`src/rtl/key_unlock_if.sv`:
```
// key_unlock_if: key entry, relock, operand and status signals of key_unlock_gate.
interface key_unlock_if;
    logic       start;
    logic       key_vld;
    logic       key_bit;
    logic       relock;
    logic [7:0] op_a;
    logic [7:0] op_b;
    logic [7:0] sum_out;
    logic       unlocked;
    logic       lockout;
    logic       busy;
    logic [1:0] fail_cnt;

    modport master (
        output start, key_vld, key_bit, relock, op_a, op_b,
        input  sum_out, unlocked, lockout, busy, fail_cnt
    );

    modport slave (
        input  start, key_vld, key_bit, relock, op_a, op_b,
        output sum_out, unlocked, lockout, busy, fail_cnt
    );
endinterface

```
`src/rtl/key_unlock_gate.sv`:
```
// key_unlock_gate: serial-key unlock FSM gating an 8-bit adder; scrambled XOR output while locked,
// with saturating failure count and terminal lockout.
module key_unlock_gate #(
    parameter logic [15:0] KEY      = 16'hA5C3,
    parameter logic [1:0]  MAX_FAIL = 2'd3,
    parameter logic [7:0]  SCRAMBLE = 8'h5A
) (
    input logic          clk,
    input logic          rst_n,
    key_unlock_if.slave  bus
);
    typedef enum logic [2:0] {IDLE, SHIFT, CHECK, UNLOCKED, LOCKOUT} state_t;

    state_t      state;
    logic [15:0] shreg;
    logic [4:0]  cnt;
    logic [1:0]  fail_q;
    logic [7:0]  sum_q;
    logic [1:0]  fail_nxt;

    // Saturating increment: the count never wraps back to zero.
    assign fail_nxt = (fail_q == 2'd3) ? fail_q : fail_q + 2'd1;

    always_ff @(posedge clk or negedge rst_n) begin
        if (!rst_n) begin
            state  <= IDLE;
            shreg  <= '0;
            cnt    <= '0;
            fail_q <= '0;
            sum_q  <= '0;
        end else begin
            sum_q <= (state == UNLOCKED) ? bus.op_a + bus.op_b : bus.op_a ^ bus.op_b ^ SCRAMBLE;
            case (state)
                IDLE, UNLOCKED: begin
                    if (bus.start) begin
                        state <= SHIFT;
                        shreg <= '0;
                        cnt   <= '0;
                    end else if (state == UNLOCKED && bus.relock) begin
                        state <= IDLE;
                    end
                end
                SHIFT: begin
                    if (bus.start) begin
                        shreg <= '0;
                        cnt   <= '0;
                    end else if (bus.key_vld) begin
                        shreg <= {shreg[14:0], bus.key_bit};
                        cnt   <= cnt + 5'd1;
                        if (cnt == 5'd15) state <= CHECK;
                    end
                end
                CHECK: begin
                    if (shreg == KEY) begin
                        state  <= UNLOCKED;
                        fail_q <= '0;
                    end else begin
                        fail_q <= fail_nxt;
                        state  <= (fail_nxt == MAX_FAIL) ? LOCKOUT : IDLE;
                    end
                end
                default: state <= LOCKOUT;
            endcase
        end
    end

    assign bus.sum_out  = sum_q;
    assign bus.fail_cnt = fail_q;
    assign bus.unlocked = (state == UNLOCKED);
    assign bus.lockout  = (state == LOCKOUT);
    assign bus.busy     = (state == SHIFT) || (state == CHECK);
endmodule

```
`src/flat_wrapper.sv`:
```
// flat-port wrapper written by rule: the top's interface ports become plain ports
module key_unlock_gate_flat 
#(
    parameter logic [15:0] KEY      = 16'hA5C3,
    parameter logic [1:0]  MAX_FAIL = 2'd3,
    parameter logic [7:0]  SCRAMBLE = 8'h5A
)
  (clk, rst_n, bus_start, bus_key_vld, bus_key_bit, bus_relock, bus_op_a, bus_op_b, bus_sum_out, bus_unlocked, bus_lockout, bus_busy, bus_fail_cnt);
  key_unlock_if bus_i ();
  input logic clk;
  input logic rst_n;
  input wire logic [$bits(bus_i.start)-1:0] bus_start;
  input wire logic [$bits(bus_i.key_vld)-1:0] bus_key_vld;
  input wire logic [$bits(bus_i.key_bit)-1:0] bus_key_bit;
  input wire logic [$bits(bus_i.relock)-1:0] bus_relock;
  input wire logic [$bits(bus_i.op_a)-1:0] bus_op_a;
  input wire logic [$bits(bus_i.op_b)-1:0] bus_op_b;
  output wire logic [$bits(bus_i.sum_out)-1:0] bus_sum_out;
  output wire logic [$bits(bus_i.unlocked)-1:0] bus_unlocked;
  output wire logic [$bits(bus_i.lockout)-1:0] bus_lockout;
  output wire logic [$bits(bus_i.busy)-1:0] bus_busy;
  output wire logic [$bits(bus_i.fail_cnt)-1:0] bus_fail_cnt;
  assign bus_i.start = bus_start;
  assign bus_i.key_vld = bus_key_vld;
  assign bus_i.key_bit = bus_key_bit;
  assign bus_i.relock = bus_relock;
  assign bus_i.op_a = bus_op_a;
  assign bus_i.op_b = bus_op_b;
  assign bus_sum_out = bus_i.sum_out;
  assign bus_unlocked = bus_i.unlocked;
  assign bus_lockout = bus_i.lockout;
  assign bus_busy = bus_i.busy;
  assign bus_fail_cnt = bus_i.fail_cnt;
  key_unlock_gate #(.KEY(KEY), .MAX_FAIL(MAX_FAIL), .SCRAMBLE(SCRAMBLE)) u_core (.clk(clk), .rst_n(rst_n), .bus(bus_i));
endmodule
```
`config.mk`:
```
export PLATFORM = ihp-sg13g2
export DESIGN_NAME = key_unlock_gate_flat
export DESIGN_NICKNAME = d
export VERILOG_FILES = /design/src/rtl/key_unlock_if.sv /design/src/rtl/key_unlock_gate.sv /design/src/flat_wrapper.sv
export SDC_FILE = /design/constraint.sdc
export NUM_CORES = 1
export LEC_CHECK = 0
export BUFFER_PORTS_ARGS = -buffer_cell sg13g2_buf_2
export CORE_UTILIZATION = 51
export DETAILED_ROUTE_END_ITERATION = 10
export GPL_ROUTABILITY_DRIVEN = 0
export HOLD_SLACK_MARGIN = 0.03
export PLACE_DENSITY = 0.78
export SLEW_MARGIN = 0
export SYNTH_ARGS = -nofsm -noshare
export SYNTH_HDL_FRONTEND = slang
export SYNTH_SLANG_ARGS = --single-unit
```
`constraint.sdc`:
```
create_clock -name clk -period 0.9 [get_ports clk]
set_input_delay 0.09 -clock clk [delete_from_list [all_inputs] [get_ports clk]]
set_output_delay 0.09 -clock clk [all_outputs]
set_load 0.1 [all_outputs]
```
==> Word level (Yosys, flattened, before mapping) <==
Cells that the tools add are included.
{ "word_totals": {"n_memories": 0, "rom_bits": 0, "wordCells": 50, "latchBits": 0, "register_bits": 34, "output_inout_bits": 13, "input_bits": 22, "ramBits": 0} }
{ "op_classes": {"addsub": 3, "mul": 0, "n_shift": 0, "reduce_logical": 7, "n_lt_le_gt_ge": 0, "div_mod_pow": 0, "n_bitwise": 2, "n_eq_ne": 14, "muxes": 19} }
{ "ops": {"columns": ["operator", "count"], "rows": [
  ["$mux 16", 3],
  ["$pmux 16 s2", 1],
  ["$mux 3", 7],
  ["$eq 16x16->1 const B", 1],
  ["$mux 5", 3],
  ["$pmux 5 s2", 1],
  ["$pmux 3 s3", 1],
  ["$add 8x8->8", 1],
  ["$mux 8", 1],
  ["$xor 8x8->8", 1],
  ["$eq 3x2->1 const B", 2],
  ["$ne 2x2->1 const B", 3],
  ["$add 5x1->5 const B", 1],
  ["$eq 5x4->1 const B", 1],
  ["$eq 2x2->1 const B", 2],
  ["$mux 2", 2],
  ["$not 4->4", 1],
  ["$reduce_and 4->1", 1],
  ["$eq 3x1->1 const B", 1],
  ["$eq 3x3->1 const B", 1],
  ["$logic_not 3->1", 1],
  ["$ne 3x2->1 const B", 1],
  ["$ne 3x3->1 const B", 1],
  ["$reduce_and 3->1", 1],
  ["6 further kinds", 6]
]} }

==> Depth between registers and ports, before layout <==
Gate-level depths: netlist of the first run.
{ "logic_depth": {"ltp_word": 6, "depth_mapped": 8, "ltp_nobuf": 6} }

==> Least setup slack after synthesis of the first run <==
No wires, ideal clock.
{ "synth_timing": {"path_kind": "reg2reg", "startpoint": "register u_core.state[0]", "endpoint": "register u_core.sum_q[5] (netlist: u_core.bus.sum_out[5])", "arrival_time_ps": 1196, "slack_ps": -420, "required_ps": 777, "synth_period_minus_slack_ps": 1320, "path_buffers": 0, "path_stages_with_launch": 7, "cell_sequence": "dfrbpq_1 nor2b_1 nand2_2 inv_1 nand3_1 o21ai_1 nor4_2"} }
{ "synth_via": {"elab_chain_cells": 2} }
{ "synth_lines": {"columns": ["element", "line", "rtl"], "rows": [
  ["start: declaration", "key_unlock_gate.sv:14", "state_t state;"],
  ["start signal: assignment", "key_unlock_gate.sv:59", "state <= (fail_nxt == MAX_FAIL) ? LOCKOUT : IDLE;"],
  ["$eq 3x2->1", null, null],
  ["named net bus_unlocked", "flat_wrapper.sv:19", "output wire logic [$bits(bus_i.unlocked)-1:0] bus_unlocked;"],
  ["$mux 8", "key_unlock_gate.sv:32", "sum_q <= (state == UNLOCKED) ? bus.op_a + bus.op_b : bus.op_a ^ bus.op_b ^ SCRAMBLE;"],
  ["end signal: assignment", "key_unlock_gate.sv:32", null],
  ["end: declaration", "key_unlock_gate.sv:18", "logic [7:0] sum_q;"]
]} }
The timed path passes the listed nets, and every way through them passes these cells.
A chain may end at the register's enable or synchronous reset.

==> Worst setup path after layout of the first run <==
{ "layout_timing": {"startpoint": "register u_core.state[0]", "endpoint": "register u_core.shreg[14]"} }
{ "layout_via": {"elab_chain_cells": 4, "word_cells_on_any_way": 9, "cone_classes": "4 x eq/ne; 1 x mux; 4 x reduce/logical"} }
{ "layout_lines": {"columns": ["element", "line", "rtl"], "rows": [
  ["$eq 3x2->1 or $logic_not 3->1 (tied branches)", "key_unlock_gate.sv:33", "case (state)"],
  ["$reduce_or 2->1", "key_unlock_gate.sv:33", null],
  ["$ne 2x2->1 (no line) or $reduce_bool 2->1 (tied branches)", null, null],
  ["$reduce_and 3->1 (no line)", null, null],
  ["end signal: assignment", "key_unlock_gate.sv:48", "shreg <= {shreg[14:0], bus.key_bit};"],
  ["end: declaration", "key_unlock_gate.sv:15", "logic [15:0] shreg;"]
]} }
Parallel ways exist; a longest one is shown, timed or not.

==> flow_metrics.env, run 1 <==
export IMPL_status="finished, violations left"
export IMPL_violations="negative setup slack"
export IMPL_overflow=0
export IMPL_synth_cell_types=29
export IMPL_syn_cell_area_mm2=0.00345
export IMPL_drtIter0Drc=104
export IMPL_max_stage_delay_ns=0.20
export IMPL_cts_sinks=34
export IMPL_drive_above_1_share_pct=27.3
export IMPL_crit_type="reg2reg"
export IMPL_synth_area_mux_share_pct=1.05
export IMPL_ios=35
export IMPL_grt_pass1_wl_um=11000
export IMPL_viasPerCell=5.62
export IMPL_route_detailed_drc=0
export IMPL_wl_per_cell_um=20.1
export IMPL_crit_fanout=3
export IMPL_grt_max_degree=9
export IMPL_area_growth_synth_to_final_pct=36.2
export IMPL_yosys_warnings=1
export IMPL_cts_made_buffers=9
export IMPL_dieWidth_um=117
export IMPL_worstPathArrival_ns=1.06
export IMPL_tightest_slew_ns=0.317
export IMPL_fmax_mhz=1020
export IMPL_syn_num_nets=243
export IMPL_seq_area_frac_synth_pct=48.2
export IMPL_powerDensity_mw_per_mm2=818
export IMPL_max_slew_margin_pct=87.4
export IMPL_grt_pass1_vias=1857
export IMPL_synth_compound_area_share_pct=16.6
export IMPL_timing_final_max_slew_violations=0
export IMPL_cts_root_buf="buf_4"
export IMPL_die_h_um=117
export IMPL_track_usage_pct=6.92
export IMPL_instances_no_fill=330
export IMPL_min_path_type="in2reg"
export IMPL_clk_pin_slew_ns=0.04
export IMPL_clock_skew_ns=0.00395
export IMPL_hold_viol=0
export IMPL_cp_end_kind="flip-flop"
export IMPL_drv_fanout=0
export IMPL_vias=1854
export IMPL_htree_levels=3
export IMPL_total_power_mw=3.85
export IMPL_finalWirelength_um=6650
export IMPL_cp_required_ns=0.98
export IMPL_n_antenna_cell=0
export IMPL_cp_cell_sequence="nor2b_2 -> buf_2 -> and2_1 -> buf_1 -> and2_2 -> nand2_2 -> o21ai_1"
export IMPL_synth_simple_area_share_pct=22.0
export IMPL_setup_viol=28
export IMPL_antenna_left=0
export IMPL_fin_nets=348
export IMPL_ir_drop_v=0.00652
export IMPL_drt_metal2_wl_um=3970
export IMPL_portBuffers=34
export IMPL_synthCells=221
export IMPL_max_cap_viol_count=0
export IMPL_initial_core_util_pct=53.3
export IMPL_min_period_ns=0.981
export IMPL_cts_tree="built"
export IMPL_synth_xor_area_share_pct=5.89
export IMPL_coreArea_mm2=0.00648
export IMPL_fillers=311
export IMPL_final_period_utilization_pct=109
export IMPL_critPathLaunchType="flip-flop"
export IMPL_rsz0062_at_grt="yes"
export IMPL_p_leak_nw=143
export IMPL_setup_ws_ns=-0.0807
export IMPL_wl_metal4_um=176
export IMPL_tap_cells=0
export IMPL_antenna_found_initial=0
export IMPL_drt_first_pass_iters=4
export IMPL_die_area_mm2=0.0138
export IMPL_wl_metal3_um=2500
export IMPL_critPathSlowestCell="dfrbpq_2"
export IMPL_dpl_hpwl_um=4960
export IMPL_postSynthAreaPerCell_um2=15.6
export IMPL_dp_cells=302
export IMPL_cts_buffer_depth=2
export IMPL_ys_seq_elements=34
export IMPL_synth_comb_area_leader="simple AND/OR/NAND/NOR gates"
export IMPL_insertion_delay_ns=0.21
export IMPL_rows=21
[what timing repair did]
action / CTS / global route
pin swaps: 19 / 10
hold buffers: 0 / 0
endpoints found under the setup margin: 31 / 36
setup buffers: 11 / 3
gates resized for setup: 20 / 21
cloned: 0 / 0
[power breakdown]
group          internal (mW)  total, mW  switching (mW)
Combinational          0.365      0.933           0.568
Clock                  0.386      0.745           0.359
Sequential              2.14       2.17          0.0252
[area by class of cell]
class,count,area (um^2),share of cell area [%]
multi-input cells,156,1680,35.7
flip-flops and latches,34,1670,35.5
repair buffers,102,1050,22.3
inverters,23,140,2.97
clock buffers,9,131,2.78
clock inverters,6,32.7,0.694
[cell families (layout without fill, tap and decap cells)]
kind of cell    after synthesis  in the layout
compound gates               56             56
flops                        34             34
simple gates                 84             84
xor+xnor                     14             14
mux                           2              2
buf+inv                      31            140
[critical path, delay by kind of cell (launching register included)]
family | cells | cell delay (ns)
AND/OR/NAND/NOR | 4 | 0.39
flip-flops | 1 | 0.20
buffers and inverters | 2 | 0.17
AO/OA/AOI/OAI | 1 | 0.09
[path summary, 6_finish.rpt]
check / start / end / slack, ns / depth (start not counted)
max: u_core.state[0] / u_core.shreg[14] / -0.08 / 7
min: bus_key_vld / u_core.cnt[1] / 0.08 / 3
max reg2reg: u_core.state[0] / u_core.shreg[14] / -0.08 / 7
min reg2reg: u_core.cnt[4] / u_core.cnt[4] / 0.30 / 2
max in group asynchronous: rst_n / u_core.shreg[4] / 0.53 / 2
min in group asynchronous: rst_n / u_core.shreg[7] / 0.24 / 2
[registers in the layout, indices dropped and copies added, names as in the netlist]
signal / flops
u_core.bus.fail_cnt: 2
u_core.bus.sum_out: 8
u_core.cnt: 5
u_core.shreg: 16
u_core.state: 3
[stage by stage]
stage | instance area, um^2 | setup TNS [ns] | hold WS [ns] | setup slack, ns | util (%)
floorplan | 3520 | -0.118 | 0.163 | -0.0699 | -
global placement | 4230 | -1.11 | 0.274 | -0.113 | 65.3
detailed placement | 4230 | -1.58 | 0.280 | -0.153 | 65.3
CTS | 4570 | -1.66 | 0.0577 | -0.0928 | 70.5
global route | 4700 | -3.64 | 0.0751 | -0.155 | 72.6
finish | 4700 | -1.53 | 0.0830 | -0.0807 | 72.6
[metal layers]
| metal | GRT usage (%) | up-vias | part of all wire (%) |
|---|---|---|---|
| Metal1 | - | 1006 | - |
| Metal2 | 19.9 | 813 | 60 |
| Metal3 | 9.11 | 35 | 38 |
| Metal4 | 0.138 | 0 | 2.6 |
| Metal5 | 0 | - | 0 |
[cells in the final DEF, fill, tap and decap left out, types with 14 or more instances in the layout]
| master | count |
|---|---|
| a22oi_1 | 18 |
| buf_1 | 50 |
| buf_2 | 41 |
| dfrbpq_1 | 31 |
| inv_1 | 27 |
| nand2_1 | 14 |
| o21ai_1 | 17 |
[Yosys cell counts]
master / number / area [um^2]
nand2_1: 17 / 123
and4_1: 1 / 14.5
nand4_1: 4 / 43.5
xor2_1: 4 / 58.1
buf_2: 4 / 36.3
nor2b_1: 6 / 54.4
nor4_1: 2 / 21.8
mux2_1: 2 / 36.3
or2_1: 5 / 45.4
nor2_1: 15 / 109
o21ai_1: 17 / 154
nor4_2: 1 / 21.8
inv_1: 23 / 125
a21oi_1: 13 / 118
buf_4: 1 / 14.5
nand2_2: 1 / 10.9
nand3_1: 10 / 90.7
a221oi_1: 2 / 29.0
nor3_1: 5 / 45.4
buf_1: 2 / 14.5
a21o_1: 6 / 76.2
buf_8: 1 / 23.6
nand3b_1: 2 / 25.4
and2_1: 8 / 72.6
dfrbpq_1: 34 / 1670
and3_1: 5 / 63.5
nand2b_1: 2 / 18.1
a22oi_1: 18 / 195
xnor2_1: 10 / 145
Power figures use the tool's default switching activity.
==> inputs of run 2 (changes only) <==
TNS_END_PERCENT = 10   (was default)
==> run 2 against run 1 <==
Against the previous run: the flow still finishes with violations (negative setup slack); maximum frequency fell by 3.9%; cell count rose by 0.30%; cell area fell by 3.0%; non-clock buffer count rose by 1; setup slack got worse by 0.040 ns; combinational power rose by 2%; largest cell class is now flip-flops and latches; sequential share of layout area rose by 1.1 points; clock skew rose by 0.00087 ns; die area did not move; worst hold slack got worse by 0.031 ns; core utilization fell by 2.2 points; via count rose by 1.2%.
==> flow_metrics.env, run 2 (synthesis gave the netlist of run 1 again) <==
export IMPL_cts_root_buf="buf_4"
export IMPL_cts_made_buffers=9
export IMPL_initial_core_util_pct=53.3
export IMPL_fmax_mhz=980
export IMPL_coreArea_mm2=0.00648
export IMPL_n_antenna_cell=0
export IMPL_ios=35
export IMPL_ctsHoldBuffers=0
export IMPL_setup_ws_ns=-0.120
export IMPL_largest_reg_flops=16
export IMPL_fin_setup_tns_ns=-2.61
export IMPL_instances_no_fill=331
export IMPL_area_growth_synth_to_final_pct=32.1
export IMPL_cts_tree="built"
export IMPL_insertion_delay_ns=0.22
export IMPL_grt_max_degree=9
export IMPL_die_area_mm2=0.0138
export IMPL_viasPerCell=5.67
export IMPL_tightest_slew_ns=0.280
export IMPL_max_slew_margin_pct=88.8
export IMPL_max_cap_viol_count=0
export IMPL_cts_buffer_depth=2
export IMPL_finalWirelength_um=6690
export IMPL_grt_pass1_wl_um=11500
export IMPL_worstPathArrival_ns=1.12
export IMPL_wl_per_cell_um=20.2
export IMPL_pre_cts_ws_ns=-0.147
export IMPL_p_int_mw=2.90
export IMPL_overflow=0
export IMPL_vias=1876
export IMPL_cts_sinks=34
export IMPL_tap_cells=0
export IMPL_track_usage_pct=7.23
export IMPL_clock_skew_ns=0.00482
export IMPL_fillers=332
export IMPL_critPathLaunchType="flip-flop"
export IMPL_route_detailed_drc=0
export IMPL_dieWidth_um=117
export IMPL_antenna_left=0
export IMPL_powerDensity_mw_per_mm2=845
export IMPL_status="finished, violations left"
export IMPL_timing_final_max_slew_violations=0
export IMPL_htree_levels=3
export IMPL_die_h_um=117
export IMPL_cp_end_kind="flip-flop"
export IMPL_p_leak_nw=146
export IMPL_layout_commonest_cell="buf_1"
export IMPL_crit_type="reg2reg"
export IMPL_comb_power_share_pct=24.6
export IMPL_switchingPower_uw=957
export IMPL_ir_drop_v=0.0102
export IMPL_grt_pass1_vias=1947
export IMPL_timing_hold_ws_ns=0.0519
export IMPL_clk_pin_slew_ns=0.04
export IMPL_crit_fanout=6
export IMPL_final_period_utilization_pct=113
export IMPL_violations="negative setup slack"
export IMPL_antenna_found_initial=0
export IMPL_seq_power_share_pct=56.1
export IMPL_min_path_type="in2reg"
export IMPL_post_route_util_pct=70.4
export IMPL_drtIter0Drc=101
export IMPL_portBuffers=34
export IMPL_regMostFlops="u_core.shreg"
export IMPL_setup_viol=31
export IMPL_dpl_hpwl_um=5120
export IMPL_fin_nets=349
export IMPL_min_period_ns=1.02
export IMPL_rows=21
export IMPL_cp_required_ns=1.00
export IMPL_hold_viol=0
export IMPL_drv_fanout=0
export IMPL_drive_above_1_share_pct=24.5
export IMPL_rsz0062_at_grt="yes"
export IMPL_switching_share_pct=24.9
export IMPL_power_frac_clock_pct=19.3
export IMPL_dp_cells=308
export IMPL_mostFrequentLayoutCells="buf_1 (50), buf_2 (46), dfrbpq_1 (32)"
export IMPL_drt_first_pass_iters=4
run 2: power by group through the flow:
stage	combinational, mW	sequential, mW	clock, mW
after floorplan	0.375	2.35	0
after global placement	0.801	2.18	0
after detailed placement	0.820	2.18	0
after CTS	0.932	2.16	0.753
after global routing	1.03	2.17	0.819
final	0.949	2.16	0.743
run 2: worst max-delay path, cell delays in order, from the launching register on:
cell and delay [ns]:
dfrbpq_2 0.19, nor2b_2 0.13, buf_2 0.10, and2_2 0.11, and2_2 0.13, buf_2 0.12
a22oi_1 0.08, inv_1 0.03
run 2: cell type report:
| class | count | area, um^2 | share of cell area (%) |
|---|---|---|---|
| Timing Repair Buffer | 103 | 958 | 21.0 |
| Clock buffer | 9 | 131 | 2.87 |
| Multi-Input combinational cell | 156 | 1630 | 35.8 |
| Clock inverter | 6 | 32.7 | 0.716 |
| Sequential cell | 34 | 1670 | 36.6 |
| Inverter | 23 | 138 | 3.02 |
run 2: per-stage QoR:
stage	instance area (um^2)	total power, mW
after floorplan	3470	2.73
after global placement	4210	2.98
after detailed placement	4210	3.00
after CTS	4530	3.84
after global routing	4560	4.02
final	4560	3.85
run 2: per-layer routing:
| layer | share of wire [%] | GRT usage (%) | routed length (um) | vias up |
|---|---|---|---|---|
| Metal1 | - | - | - | 1006 |
| Metal3 | 37 | 9.52 | 2500 | 35 |
| Metal5 | 0 | 0 | 0 | - |
| Metal2 | 61 | 20.9 | 4050 | 835 |
| Metal4 | 2.2 | 0 | 145 | 0 |
run 2: path summary, 6_finish.rpt:
check	start	slack, ns	to	depth (start not counted)
min in group asynchronous	rst_n	0.10	u_core.shreg[11]	1
hold reg to reg	u_core.cnt[4]	0.30	u_core.cnt[4]	2
max in group asynchronous	rst_n	0.50	u_core.cnt[2]	2
hold / removal	bus_key_bit	0.05	u_core.shreg[0]	3
setup reg to reg	u_core.state[0]	-0.12	u_core.shreg[7]	7
setup / recovery	u_core.state[0]	-0.12	u_core.shreg[7]	7
run 2: repair_timing:
item | in CTS | in global routing
pin swaps | 8 | 8
endpoints found under the hold margin | 0 | 0
cloned | 0 | 0
resized for setup | 20 | 9
setup buffers | 8 | 0
endpoints found under the setup margin | 36 | 36
